$ cat src/rtl/msg_rx_pkg.sv
// Shared definitions for the spread-spectrum message receiver: FSM encoding,
// accumulator sizing and message word packing.
package msg_rx_pkg;

    typedef enum logic [1:0] {
        ST_IDLE = 2'd0,
        ST_RUN  = 2'd1,
        ST_DONE = 2'd2
    } msg_rx_state_e;

    localparam int WORD_W    = 32;
    localparam int MAX_WORDS = 4;

    // Sample width plus growth over one full bit integration, plus a sign guard.
    function automatic int acc_width(input int sample_w, input int pcode_len,
                                     input int pcode_repeats);
        return sample_w + $clog2(pcode_len * pcode_repeats) + 1;
    endfunction

    function automatic int msg_words(input int message_len);
        return (message_len + WORD_W - 1) / WORD_W;
    endfunction

endpackage

$ cat src/rtl/msg_bit_correlator.sv
// Walks the code ROM one chip per valid sample and correlates samples against
// the code over PCODE_REPEATS periods, emitting one decided bit per integration.
module msg_bit_correlator
    import msg_rx_pkg::*;
#(
    parameter int PCODE_LEN     = 40920,
    parameter int PCODE_REPEATS = 10,
    parameter int SAMPLE_W      = 12,
    localparam int ACC_W        = acc_width(SAMPLE_W, PCODE_LEN, PCODE_REPEATS),
    localparam int AW           = (PCODE_LEN > 1) ? $clog2(PCODE_LEN) : 1
) (
    input  logic                       clk,
    input  logic                       rst,
    input  logic                       start,
    input  logic                       run,
    input  logic                       adc_valid,
    input  logic signed [SAMPLE_W-1:0] adc_data,
    output logic [AW-1:0]              pcode_addr,
    input  logic                       pcode_chip,
    input  logic [ACC_W-1:0]           weak_thresh,
    output logic                       bit_valid,
    output logic                       bit_value,
    output logic                       bit_weak
);

    localparam int RW = (PCODE_REPEATS > 1) ? $clog2(PCODE_REPEATS) : 1;

    logic [AW-1:0]              chip_cnt;
    logic [RW-1:0]              rep_cnt;
    logic                       chip_wrap;
    logic                       rep_wrap;
    logic                       d_valid;
    logic                       d_last;
    logic signed [SAMPLE_W-1:0] d_data;
    logic signed [ACC_W-1:0]    d_ext;
    logic signed [ACC_W-1:0]    acc;
    logic signed [ACC_W-1:0]    acc_next;
    logic [ACC_W-1:0]           acc_mag;

    assign chip_wrap  = (chip_cnt == AW'(PCODE_LEN - 1));
    assign rep_wrap   = (rep_cnt == RW'(PCODE_REPEATS - 1));
    assign pcode_addr = chip_cnt;

    // ROM data arrives one cycle after its address, so the sample waits one cycle to meet it.
    assign d_ext    = {{(ACC_W - SAMPLE_W){d_data[SAMPLE_W-1]}}, d_data};
    assign acc_next = pcode_chip ? (acc + d_ext) : (acc - d_ext);
    assign acc_mag  = acc_next[ACC_W-1] ? $unsigned(-acc_next) : $unsigned(acc_next);

    always_ff @(posedge clk or negedge rst) begin
        if (!rst) begin
            chip_cnt <= '0;
            rep_cnt  <= '0;
            d_valid  <= 1'b0;
            d_last   <= 1'b0;
            d_data   <= '0;
        end else if (start) begin
            chip_cnt <= '0;
            rep_cnt  <= '0;
            d_valid  <= 1'b0;
            d_last   <= 1'b0;
        end else begin
            d_valid <= run && adc_valid;
            d_data  <= adc_data;
            d_last  <= chip_wrap && rep_wrap;
            if (run && adc_valid) begin
                if (chip_wrap) begin
                    chip_cnt <= '0;
                    rep_cnt  <= rep_wrap ? '0 : rep_cnt + RW'(1);
                end else begin
                    chip_cnt <= chip_cnt + AW'(1);
                end
            end
        end
    end

    always_ff @(posedge clk or negedge rst) begin
        if (!rst) begin
            acc       <= '0;
            bit_valid <= 1'b0;
            bit_value <= 1'b0;
            bit_weak  <= 1'b0;
        end else if (start) begin
            acc       <= '0;
            bit_valid <= 1'b0;
        end else begin
            bit_valid <= d_valid && d_last;
            if (d_valid) begin
                if (d_last) begin
                    acc       <= '0;
                    bit_value <= !acc_next[ACC_W-1] && (acc_next != '0);
                    bit_weak  <= (acc_mag < weak_thresh);
                end else begin
                    acc <= acc_next;
                end
            end
        end
    end

endmodule

$ cat src/rtl/message_rx.sv
// Message receiver: frames on sys_pps, collects MESSAGE_LEN correlated bits into
// a shadow buffer and publishes them to a word-readable buffer when complete.
module message_rx
    import msg_rx_pkg::*;
#(
    parameter int PCODE_LEN     = 40920,
    parameter int PCODE_REPEATS = 10,
    parameter int MESSAGE_LEN   = 120,
    parameter int SAMPLE_W      = 12,
    localparam int ACC_W        = acc_width(SAMPLE_W, PCODE_LEN, PCODE_REPEATS),
    localparam int AW           = (PCODE_LEN > 1) ? $clog2(PCODE_LEN) : 1
) (
    input  logic                       clk,
    input  logic                       rst,
    input  logic                       sys_pps,
    input  logic                       adc_valid,
    input  logic signed [SAMPLE_W-1:0] adc_data,
    output logic [AW-1:0]              pcode_addr,
    input  logic                       pcode_chip,
    input  logic [ACC_W-1:0]           weak_thresh,
    input  logic [1:0]                 msg_rd_addr,
    output logic [31:0]                msg_rd_data,
    output logic                       msg_done,
    output logic                       msg_weak,
    output logic                       resync,
    output logic                       busy,
    output msg_rx_state_e              state_dbg
);

    localparam int NWORDS = msg_words(MESSAGE_LEN);

    msg_rx_state_e                     state;
    msg_rx_state_e                     state_next;
    logic                              start;
    logic                              run;
    logic                              take_bit;
    logic                              copy;
    logic                              last_bit;
    logic                              rd_in_range;
    logic [6:0]                        bit_cnt;
    logic                              weak_any;
    logic [MAX_WORDS-1:0][WORD_W-1:0]  shadow;
    logic [MAX_WORDS-1:0][WORD_W-1:0]  rd_buf;
    logic                              bit_valid;
    logic                              bit_value;
    logic                              bit_weak;

    // adc_valid is a one-cycle strobe with no backpressure: a sample is consumed
    // on every clk edge where adc_valid is high while the receiver is running.
    msg_bit_correlator #(
        .PCODE_LEN    (PCODE_LEN),
        .PCODE_REPEATS(PCODE_REPEATS),
        .SAMPLE_W     (SAMPLE_W)
    ) u_corr (
        .clk        (clk),
        .rst        (rst),
        .start      (start),
        .run        (run),
        .adc_valid  (adc_valid),
        .adc_data   (adc_data),
        .pcode_addr (pcode_addr),
        .pcode_chip (pcode_chip),
        .weak_thresh(weak_thresh),
        .bit_valid  (bit_valid),
        .bit_value  (bit_value),
        .bit_weak   (bit_weak)
    );

    assign last_bit    = (bit_cnt == 7'(MESSAGE_LEN - 1));
    assign rd_in_range = ({1'b0, msg_rd_addr} < 3'(NWORDS));
    assign state_dbg   = state;

    always_ff @(posedge clk or negedge rst) begin
        if (!rst) state <= ST_IDLE;
        else      state <= state_next;
    end

    always_comb begin
        state_next = state;
        unique case (state)
            ST_IDLE: if (sys_pps) state_next = ST_RUN;
            ST_RUN: begin
                if (sys_pps)                    state_next = ST_RUN;
                else if (bit_valid && last_bit) state_next = ST_DONE;
            end
            ST_DONE: state_next = sys_pps ? ST_RUN : ST_IDLE;
            default: state_next = ST_IDLE;
        endcase
    end

    always_comb begin
        busy     = (state == ST_RUN);
        start    = sys_pps;
        run      = busy && !sys_pps;
        take_bit = run && bit_valid;
        copy     = (state == ST_DONE);
    end

    always_ff @(posedge clk or negedge rst) begin
        if (!rst) begin
            bit_cnt     <= '0;
            weak_any    <= 1'b0;
            shadow      <= '0;
            rd_buf      <= '0;
            msg_done    <= 1'b0;
            msg_weak    <= 1'b0;
            resync      <= 1'b0;
            msg_rd_data <= '0;
        end else begin
            msg_done <= copy;
            if (start) begin
                bit_cnt  <= '0;
                weak_any <= 1'b0;
                shadow   <= '0;
            end else if (take_bit) begin
                bit_cnt                             <= bit_cnt + 7'd1;
                weak_any                            <= weak_any | bit_weak;
                shadow[bit_cnt[6:5]][~bit_cnt[4:0]] <= bit_value;
            end
            if (copy) begin
                rd_buf   <= shadow;
                msg_weak <= weak_any;
                resync   <= 1'b0;
            end else if (sys_pps && busy) begin
                resync <= 1'b1;
            end
            // Bypass from shadow so a read landing in the msg_done cycle sees the new message.
            if (!rd_in_range) msg_rd_data <= '0;
            else if (copy)    msg_rd_data <= shadow[msg_rd_addr];
            else              msg_rd_data <= rd_buf[msg_rd_addr];
        end
    end

endmodule

$ cat config.mk
export PLATFORM = ihp-sg13g2
export DESIGN_NAME = message_rx
export DESIGN_NICKNAME = d
export VERILOG_FILES = /design/src/rtl/msg_rx_pkg.sv /design/src/rtl/msg_bit_correlator.sv /design/src/rtl/message_rx.sv
export SDC_FILE = /design/constraint.sdc
export NUM_CORES = 1
export LEC_CHECK = 0
export ABC_CLOCK_PERIOD_IN_PS = 9500
export BUFFER_PORTS_ARGS = -buffer_cell sg13g2_buf_1
export CAP_MARGIN = 10
export CELL_PAD_IN_SITES_DETAIL_PLACEMENT = 0
export CELL_PAD_IN_SITES_GLOBAL_PLACEMENT = 2
export CORE_MARGIN = 25
export CORE_UTILIZATION = 46
export CTS_BUF_LIST = sg13g2_buf_8
export DETAILED_ROUTE_END_ITERATION = 6
export HOLD_SLACK_MARGIN = 0.15
export PLACE_DENSITY_LB_ADDON = 0.3
export SLEW_MARGIN = 30
export SYNTH_ARGS = -nofsm -noshare
export SYNTH_HDL_FRONTEND = slang
export SYNTH_SLANG_ARGS = --single-unit
$ cat constraint.sdc
create_clock -name clk -period 9.5 [get_ports clk]
set_input_delay 0.475 -clock clk [delete_from_list [all_inputs] [get_ports clk]]
set_output_delay 0.475 -clock clk [all_outputs]
set_load 0.01 [all_outputs]
==> summary.md, run 1 <==
| Metric | Value |
|---|---|
| Status | complete, no violations |
| Max-fanout violation count | 0 |
| DR vias | 16815 |
| Pwr dens | 88.11 nW/um^2 |
| Slew @ Worst Pin | 0.7523 ns |
| Hold_buf cts | 0 |
| Avg Cell Area, Syn | 16.72 um^2 |
| Antenna Diode Count | 0 |
| Clk pin slew, worst setup/hold paths | 0.04 ns |
| CTS tree | done |
| CP arrival | 5.07 ns |
| Die width | 338.3 um |
| Nets | 2456 |
| Overall die area | 114500 um^2 |
| Compound-gate portion of the synthesized area | 13.18% |
| Row count | 75 |
| Initial antenna violation count | 0 |
| Final clock skew | 0.01365 ns |
| Post-synthesis xor/xnor area fraction | 3.682% |
| WL per Instance | 31.97 um |
| GR peak layer | Metal2 |
| Syn-to-layout area delta | 4.099% |
| Primary FF master, synth | dfrbpq_1 |
| Drt first pass iters | 5 |
| Multiplexer share of the synthesized area | 10.97% |
| Largest family of logic cells by synthesized area | simple AND/OR/NAND/NOR gates |
| Setup_tns | 0 ns |
| Fraction of layout instances using a drive strength above 1 | 2.909% |
| Initial Utilization | 46.92% |
| TritonCTS buffer count | 56 |
| HP Class | reg2reg |
| Worst-path maximum fanout | 8 |
| Largest net degree at the start of global routing | 9 |
| Max Buffers Root-to-Sink | 3 |
| Final Worst Setup Slack | 4.587 ns |
| First-pass GRT wire length | 119000 um |
| Highest clock rate | 203.5 MHz |
| Clock Root Buffer | buf_8 |
| Tap Count | 0 |
| Seq/Total Area, Yosys | 47.40% |
| Crit path launch | u_corr.d_data[0] |
| CP startpoint kind | register |
| Final slew viol count | 0 |
| Grt Metal4 use | 0.3098% |
| Hold Startpoint | u_corr.pcode_addr[12] |
| WP data required | 9.66 ns |
| GRT Residual Overflow | 0 |
| Top-area cell type share of the netlist area | 47.40% |
| Area leader, netlist | dfrbpq_1 |
| Die height | 338.3 um |
| Slew HR | 70.00% |
| Final setup violation count | 0 |
| Syn nets | 2338 |
| Core footprint | 81510 um^2 |
| GR Util Metal3 | 14.10% |
| Simple-Gate Fraction of Synth Area | 18.06% |
| Synth top area cells | dfrbpq_1, mux2_1, o21ai_1 |
| Vias/cell | 6.989 |
| Final min period | 4.913 ns |
| Post-CTS setup buffers | 0 |
| Drc violations | 0 |
| Detail Placement HPWL | 59030 um |
| GRT Metal2 Usage | 20.90% |
| ANT nets after route | 0 |
| Final worst-path cycle share | 51.72% |
| CP endpoint kind | register |
| Ys Warns | 1 |
| IO Pins | 105 |
| Post_cts resized | 0 |
| CTS H-Tree Depth | 3 |
| GRT Total Usage | 8.655% |
| PortBufs | 104 |
| R2R Path Start | u_corr.d_data[0] |
| Yosys reg bits | 370 |
| RSZ-0062 raised after global routing | no |
| Routed WL | 76910 um |
| Peak supply drop | 1.353 mV |
| Initial DRC Count | 991 |
| Synthesized instance count | 2287 |
| Worst-Skew Late Latency | 0.30 ns |
| Max-cap violations | 0 |
| Post-synth cell types | 37 |
| Final Hold Viols | 0 |
| Static Leak | 2778 nW |
| Synthesized area | 38240 um^2 |
| Critical path class | reg2reg |
| Dpl ws | 4.473 ns |
| CTS Sinks | 370 |
| Vias in the first global route | 17343 |
| Final Wtd Congestion | 0.4847 |
[sequential cells by signal (all words and copies together), names as in the netlist]
register and count:
u_corr.d_data 12, msg_done 1, state_dbg 2, u_corr.bit_value 1, u_corr.d_valid 1, weak_any 1, shadow 128, rd_buf 128
u_corr.bit_weak 1, msg_weak 1, resync 1, u_corr.rep_cnt 4, u_corr.d_last 1, bit_cnt 7, u_corr.bit_valid 1, u_corr.pcode_addr 16
msg_rd_data 32, u_corr.acc 32
[cells by family after synthesis]
logic type      Yosys count
compound gates          519
xor+xnor                 97
buf+inv                 339
flops                   370
mux                     196
simple gates            766
[power breakdown]
group / total, mW / internal [mW] / switching, mW
sequential: 2.16 / 2.14 / 0.0187
combinational: 0.521 / 0.209 / 0.312
clock: 0.830 / 0.443 / 0.384
[path summary, 6_finish.rpt]
path                                    endpoint  slack, ns  cells after the start
hold reg to reg            u_corr.pcode_addr[12]       0.30                      2
max in group asynchronous          u_corr.acc[8]       7.66                      7
min in group asynchronous            rd_buf[107]       0.45                      1
setup / recovery                 u_corr.bit_weak       4.59                     20
hold / removal             u_corr.pcode_addr[12]       0.30                      2
setup reg to reg                 u_corr.bit_weak       4.59                     20
[final cells by class]
| type | instances | area [um^2] |
|---|---|---|
| Sequential cell | 370 | 18130 |
| Multi-Input combinational cell | 1578 | 17550 |
| Inverter | 66 | 359.3 |
| Clock inverter | 2 | 16.33 |
| Timing Repair Buffer | 333 | 2417 |
| Clock buffer | 57 | 1344 |
| Fill cell | 4677 | 41700 |
[layout by cell type (no fill, tap or decap), types with 20 or more instances in the layout]
master and n:
a21oi_1 198, nor2_1 162, mux4_1 32, nand3_1 188
nor3_1 41, xnor2_1 62, nand2_1 123, nor2b_1 30
o21ai_1 235, nand2b_1 31, a221oi_1 35, inv_1 67
buf_1 333, xor2_1 35, nor4_1 20, a21o_1 25
mux2_1 164, dfrbpq_1 370, a22oi_1 25, and2_1 43
or2_1 26, buf_8 57
[per-layer routing]
| layer | routed length, um | vias to the layer above |
|---|---|---|
| Metal1 | - | 8539 |
| Metal2 | 40080 | 7923 |
| Metal3 | 34560 | 347 |
| Metal4 | 2259 | 6 |
| Metal5 | 19 | - |
[stage by stage]
step / hold slack (ns) / cell area, um^2 / utilization (%) / total power, mW / cells
final: 0.3034 / 39810 / 48.84 / 3.508 / 2406
after global routing: 0.3006 / 39810 / 48.84 / 3.632 / 2406
after CTS: 0.3011 / 39810 / 48.84 / 3.518 / 2406
after detailed placement: 0.2920 / 38450 / 47.17 / 2.697 / 2347
after global placement: 0.2939 / 38450 / 47.17 / 2.693 / 2347
after floorplan: 0.2617 / 38240 / - / 2.578 / 2287
[synth_stat cells, types with 20 or more instances]
master	instances
dfrbpq_1	370
buf_1	240
o21ai_1	235
a21oi_1	198
nand3_1	188
mux2_1	164
nor2_1	162
nand2_1	123
inv_1	66
xnor2_1	62
and2_1	43
nor3_1	41
a221oi_1	35
xor2_1	35
mux4_1	32
nand2b_1	31
nor2b_1	30
or2_1	26
a21o_1	25
a22oi_1	25
buf_2	20
nor4_1	20
[critical path: stages (launching register included)]
cell	delay, ns
dfrbpq_1	0.20
buf_1	0.16
nor4_2	0.17
buf_1	0.20
nand3_1	0.10
a221oi_1	0.44
xnor2_1	0.36
nand3_1	0.17
a221oi_1	0.41
buf_1	0.26
or3_1	0.12
a22oi_1	0.11
or4_1	0.31
nor4_2	0.34
and4_1	0.28
nand3b_1	0.25
or4_1	0.25
a22oi_1	0.10
nand4_1	0.21
nor4_2	0.18
a221oi_1	0.12
(Power assumes the default switching activity.)
==> run 2: changes to the inputs <==
Settings changed: ABC_AREA set to 1, ABC_CLOCK_PERIOD_IN_PS 9500 to 4300, CORE_UTILIZATION 46 to 38.
Clock period 9.5 ns to 4.3 ns, I/O delays scaled along.
==> summary.md, run 2 <==
| Metric | Value |
|---|---|
| Status | complete, no violations |
| Final setup violation count | 0 |
| Switching share of power | 19.21% |
| Crit path launch | u_corr.d_data[1] |
| DR vias | 14773 |
| Synth cell count leaders | dfrbpq_1, nand2_1, a21oi_1 |
| Highest clock rate | 256.2 MHz |
| Tap Count | 0 |
| Max-fanout violation count | 0 |
| Pwr dens | 201.6 nW/um^2 |
| Vias in the first global route | 15597 |
| Die height | 347.5 um |
| Row count | 78 |
| Flop pwr share | 63.6% |
| Slew HR | 74.54% |
| Die width | 347.5 um |
| PortBufs | 104 |
| ANT nets after route | 0 |
| Count leader, synth | dfrbpq_1 |
| Drc violations | 0 |
| Max Buffers Root-to-Sink | 3 |
| Design area | 36890 um^2 |
| Final Hold Viols | 0 |
| Avg Cell Area, Syn | 16.31 um^2 |
| Final slew viol count | 0 |
| TritonCTS buffer count | 56 |
| Routed WL | 67790 um |
| Post-DP Area | 35120 um^2 |
| Seq/Total Area, Yosys | 53.89% |
| Antenna Diode Count | 0 |
| WP data required | 4.51 ns |
| Peak supply drop | 2.456 mV |
| CP arrival | 4.11 ns |
| Critical path class | reg2reg |
| Synth top area cells | dfrbpq_1, mux2_1, a21oi_1 |
| Initial Utilization | 38.46% |
| Drt first pass iters | 5 |
| Final min period | 3.903 ns |
| GRT Residual Overflow | 0 |
| Largest net degree at the start of global routing | 9 |
| First-pass GRT wire length | 105600 um |
| Clk pin slew, worst setup/hold paths | 0.04 ns |
| Vias/cell | 6.260 |
| Worst-Skew Late Latency | 0.32 ns |
| Initial antenna violation count | 0 |
| Final Wtd Congestion | 0.4898 |
| Critical Path End | u_corr.bit_weak |
| Initial DRC Count | 600 |
| Most common cell after layout, fill and taps aside | dfrbpq_1 |
| Top-area cell type share of the netlist area | 53.89% |
| Syn-to-layout area delta | 9.678% |
| Worst-path maximum fanout | 4 |
| Biggest regs | rd_buf (128), shadow (128) |
| Static Leak | 3301 nW |
| Clock Power Share | 25.0% |
| Yosys reg bits | 370 |
| Detail Placement HPWL | 51600 um |
| Primary FF master, synth | dfrbpq_1 |
| Most used cell, CP | nand2_2 |
| Area leader, netlist | dfrbpq_1 |
| Setup_tns | 0 ns |
| IO Pins | 105 |
| Final worst-path cycle share | 90.77% |
| Clock Root Buffer | buf_8 |
| CP endpoint kind | register |
| Fillers | 5400 |
| Final clock skew | 0.01479 ns |
| Max-cap violations | 0 |
| Post-synth cell types | 32 |
| CP startpoint kind | register |
| Core footprint | 87460 um^2 |
| HP Class | in2reg |
| Logic pwr share | 11.3% |
| CTS Sinks | 370 |
| Worst stage delay on the critical path | 0.20 ns |
| Reg2Reg Setup Slack | 0.40 ns |
| Synthesized instance count | 2062 |
| Slew @ Worst Pin | 0.6384 ns |
| Overall die area | 120800 um^2 |
| Switching power total | 1.428 mW |
| Most frequent cells in the layout | dfrbpq_1, buf_1, nand2_1 |
| Fraction of layout instances using a drive strength above 1 | 4.788% |
| Cell-internal power | 6.004 mW |
| GRT Total Usage | 7.266% |
| WL per Instance | 28.72 um |
| CTS H-Tree Depth | 3 |
| Ys Warns | 1 |
| Synthesized area | 33630 um^2 |
| Nets | 2409 |
| Syn nets | 2113 |
| Slowest cell on the critical path | dfrbpq_1 |
| CTS tree | done |
| R2R Path Start | u_corr.d_data[1] |
| Worst reg2reg path endpoint | u_corr.bit_weak |
| Reg2reg path depth | 40 |
-- run 2: cell types whose count changed in the layout (fill, tap and decap cells not counted), moves of 25 or more --
cell / change
mux2_1: -33
mux4_1: -32
o21ai_1: -104
nor2_1: +57
nand2_2: +25
a21oi_1: +59
and2_1: -36
or2_1: -26
nand2_1: +157
inv_1: +125
nand3_1: -77
a221oi_1: -29
-- run 2: cell families (layout without fill, tap and decap cells) --
logic type | count (synthesis) | count (layout) | share of synthesized area [%]
flops | 370 | 370 | 53.89
xor+xnor | 81 | 81 | 3.496
simple gates | 732 | 732 | 17.43
compound gates | 443 | 443 | 12.34
buf+inv | 305 | 603 | 5.773
mux | 131 | 131 | 7.067
-- run 2: how the worst min path moves through the flow --
stage	slack, ns	start	depth (start not counted)	end
floorplan	0.27	u_corr.acc[1]	2	u_corr.acc[1]
CTS	0.15	msg_rd_addr[1]	3	msg_rd_data[15]
detailed placement	0.29	shadow[70]	2	shadow[70]
finish	0.19	msg_rd_addr[1]	3	msg_rd_data[15]
global route	0.17	msg_rd_addr[1]	3	msg_rd_data[14]
global placement	0.29	u_corr.acc[1]	2	u_corr.acc[1]
-- run 2: routing by layer --
metal / vias up / wire length (um) / global-route usage (%)
Metal5: - / 0 / 0
Metal4: 0 / 1201 / 0
Metal3: 192 / 30750 / 11.98
Metal2: 6851 / 35840 / 17.62
Metal1: 7730 / - / -
-- run 2: timing repair --
action                                 CTS  global route
setup endpoints to repair                0             1
hold buffers                            13             0
endpoints found under the hold margin   13             0
resized for setup                        0            19
setup buffers                            0            13
-- run 2: per-stage QoR --
step,hold slack (ns),total power [mW],std cells,util [%],setup slack (ns)
3_5_place_dp,0.2924,5.601,2274,40.16,0.1351
5_1_grt,0.1705,7.700,2360,42.18,-0.01081
6_report,0.1858,7.436,2360,42.18,0.3967
2_1_floorplan,0.2679,5.325,2062,-,0.7397
4_1_cts,0.1540,7.463,2347,41.98,0.1532
3_3_place_gp,0.2869,5.601,2274,40.16,0.2134
-- run 2: cell type report --
cell class,count,area (um^2),area share (%)
Clock buffer,58,1368,3.709
Sequential cell,370,18130,49.14
Clock inverter,2,12.70,0.03443
Inverter,193,1085,2.941
Timing Repair Buffer,350,2702,7.324
Multi-Input combinational cell,1387,13600,36.86
-- run 2: power by group through the flow --
stage	Combinational, mW	Clock [mW]	Sequential, mW
after floorplan	0.547	0	4.78
after global placement	0.823	0	4.78
after detailed placement	0.823	0	4.78
after CTS	0.836	1.90	4.73
after global routing	0.956	2.01	4.73
final	0.844	1.86	4.73
-- run 2: critical path, delay by kind of cell (launching register included) --
family	cells	cell delay (ns)
buffers and inverters	4	0.34
DFF	1	0.20
and+or+nand+nor	31	2.62
AOI/OAI and AO/OA	3	0.33
xor gates and xnor gates	2	0.30
==> run 3: changes to the inputs <==
Settings changed: PLACE_DENSITY set to 0.89, PLACE_DENSITY_LB_ADDON 0.3 to unset.
==> summary.md, run 3 (same netlist as run 2, synthesis figures left out) <==
| Metric | Value |
|---|---|
| Most frequent cells in the layout | dfrbpq_1, buf_1, nand2_1 |
| Row count | 78 |
| CP arrival | 4.19 ns |
| Fraction of layout instances using a drive strength above 1 | 5.002% |
| Final Hold Viols | 0 |
| Antenna Diode Count | 0 |
| CTS Sinks | 370 |
| Max Buffers Root-to-Sink | 3 |
| Pwr dens | 200.7 nW/um^2 |
| GRT Total Usage | 6.990% |
| Final setup violation count | 0 |
| Initial Utilization | 38.46% |
| IO Pins | 105 |
| Worst stage delay on the critical path | 0.21 ns |
| Fillers | 5325 |
| WL per Instance | 27.78 um |
| Drc violations | 0 |
| Final clock skew | 0.01975 ns |
| ANT nets after route | 0 |
| Clock Root Buffer | buf_8 |
| Final worst-path cycle share | 92.61% |
| Core footprint | 87460 um^2 |
| Die width | 347.5 um |
| Routed WL | 65540 um |
| Max-fanout violation count | 0 |
| Worst-Skew Late Latency | 0.32 ns |
| Status | complete, no violations |
| Biggest regs | rd_buf (128), shadow (128) |
| TritonCTS buffer count | 56 |
| Most used cell, CP | nand2_2 |
| Max-cap violations | 0 |
| Highest clock rate | 251.1 MHz |
| Worst-path maximum fanout | 5 |
| Vias/cell | 6.229 |
| CP endpoint kind | register |
| Vias in the first global route | 15207 |
| GRT Residual Overflow | 0 |
| CP startpoint kind | register |
| HP Class | in2reg |
| First-pass GRT wire length | 101900 um |
| Static Leak | 3323 nW |
| Syn-to-layout area delta | 9.640% |
| PortBufs | 104 |
| DR vias | 14695 |
| Most common cell after layout, fill and taps aside | dfrbpq_1 |
| Nets | 2409 |
| Die height | 347.5 um |
| Tap Count | 0 |
| WP data required | 4.51 ns |
| Final Wtd Congestion | 0.4986 |
| Critical path class | reg2reg |
| Final slew viol count | 0 |
| CTS H-Tree Depth | 3 |
| Overall die area | 120800 um^2 |
| Slew @ Worst Pin | 0.6247 ns |
| Largest net degree at the start of global routing | 9 |
| Post-DP Area | 35120 um^2 |
| Final min period | 3.982 ns |
| Detail Placement HPWL | 50800 um |
| Peak supply drop | 3.458 mV |
| CTS tree | done |
| Slowest cell on the critical path | dfrbpq_2 |
| Design area | 36880 um^2 |
| Drt first pass iters | 4 |
| Initial antenna violation count | 0 |
| Initial DRC Count | 673 |
| Clk pin slew, worst setup/hold paths | 0.04 ns |
| Tot Pwr | 7.400 mW |
| Slew HR | 75.09% |
==> run 3: changes by cell type in the layout (fill, tap and decap cells not counted), moves of 2 or more <==
cell / delta
buf_2: +2
buf_8: -2
dfrbpq_1: -2
dfrbpq_2: +2
==> run 3: metrics by stage <==
step                      cells  hold slack (ns)  utilization (%)  setup TNS (ns)  worst slack, ns
after floorplan            2062           0.2679                -               0           0.7397
after global placement     2273           0.2845            40.15               0          0.06649
after detailed placement   2273           0.2877            40.15               0          0.04171
after CTS                  2345           0.1541            41.95               0           0.1231
after global routing       2359           0.1552            42.16       -0.004419        -0.004419
final                      2359           0.1898            42.16               0           0.3179
==> run 3: worst paths after layout <==
path                                  startpoint               endpoint  slack, ns  cells after the start
worst max-delay path            u_corr.d_data[0]        u_corr.bit_weak       0.32                     37
worst min-delay path                     sys_pps  u_corr.pcode_addr[13]       0.19                      2
worst max register to register  u_corr.d_data[0]        u_corr.bit_weak       0.32                     37
worst min register to register       shadow[123]            shadow[123]       0.30                      2
max in group asynchronous                    rst             rd_buf[58]       2.87                      6
min in group asynchronous                    rst              rd_buf[3]       0.38                      2
==> run 3: area by class of cell <==
cell class / count / area, um^2 / share of cell area, %
inverters: 193 / 1081 / 2.932
multi-input cells: 1387 / 13620 / 36.92
repair buffers: 350 / 2689 / 7.292
clock buffers: 57 / 1344 / 3.646
clock inverters: 2 / 16.33 / 0.04428
flip-flops and latches: 370 / 18130 / 49.16
==> run 3: timing repair <==
item	in CTS	in global routing
gates resized for setup	0	21
hold endpoints to repair	13	0
setup endpoints to repair	0	1
setup buffers	0	14
hold buffers	13	0
==> run 3: where the power goes <==
part	total, mW	internal (mW)	switching [mW]
Combinational	0.841	0.303	0.538
Sequential	4.73	4.71	0.0231
Clock	1.83	0.979	0.845
Total	7.40	5.99	1.41
==> run 3: layer usage <==
metal | global-route usage, % | up-vias | wire length [um]
Metal2 | 17.06 | 6822 | 35290
Metal5 | 0 | - | 0
Metal1 | - | 7709 | -
Metal4 | 0.01044 | 0 | 1025
Metal3 | 11.43 | 164 | 29230
==> run 3: critical path, delay by kind of cell (launching register included) <==
kind                   cells  cell delay (ns)
XOR/XNOR                   3             0.37
AND/OR/NAND/NOR           32             2.99
AO/OA/AOI/OAI              1             0.20
buffers and inverters      1             0.10
flip-flops                 1             0.21
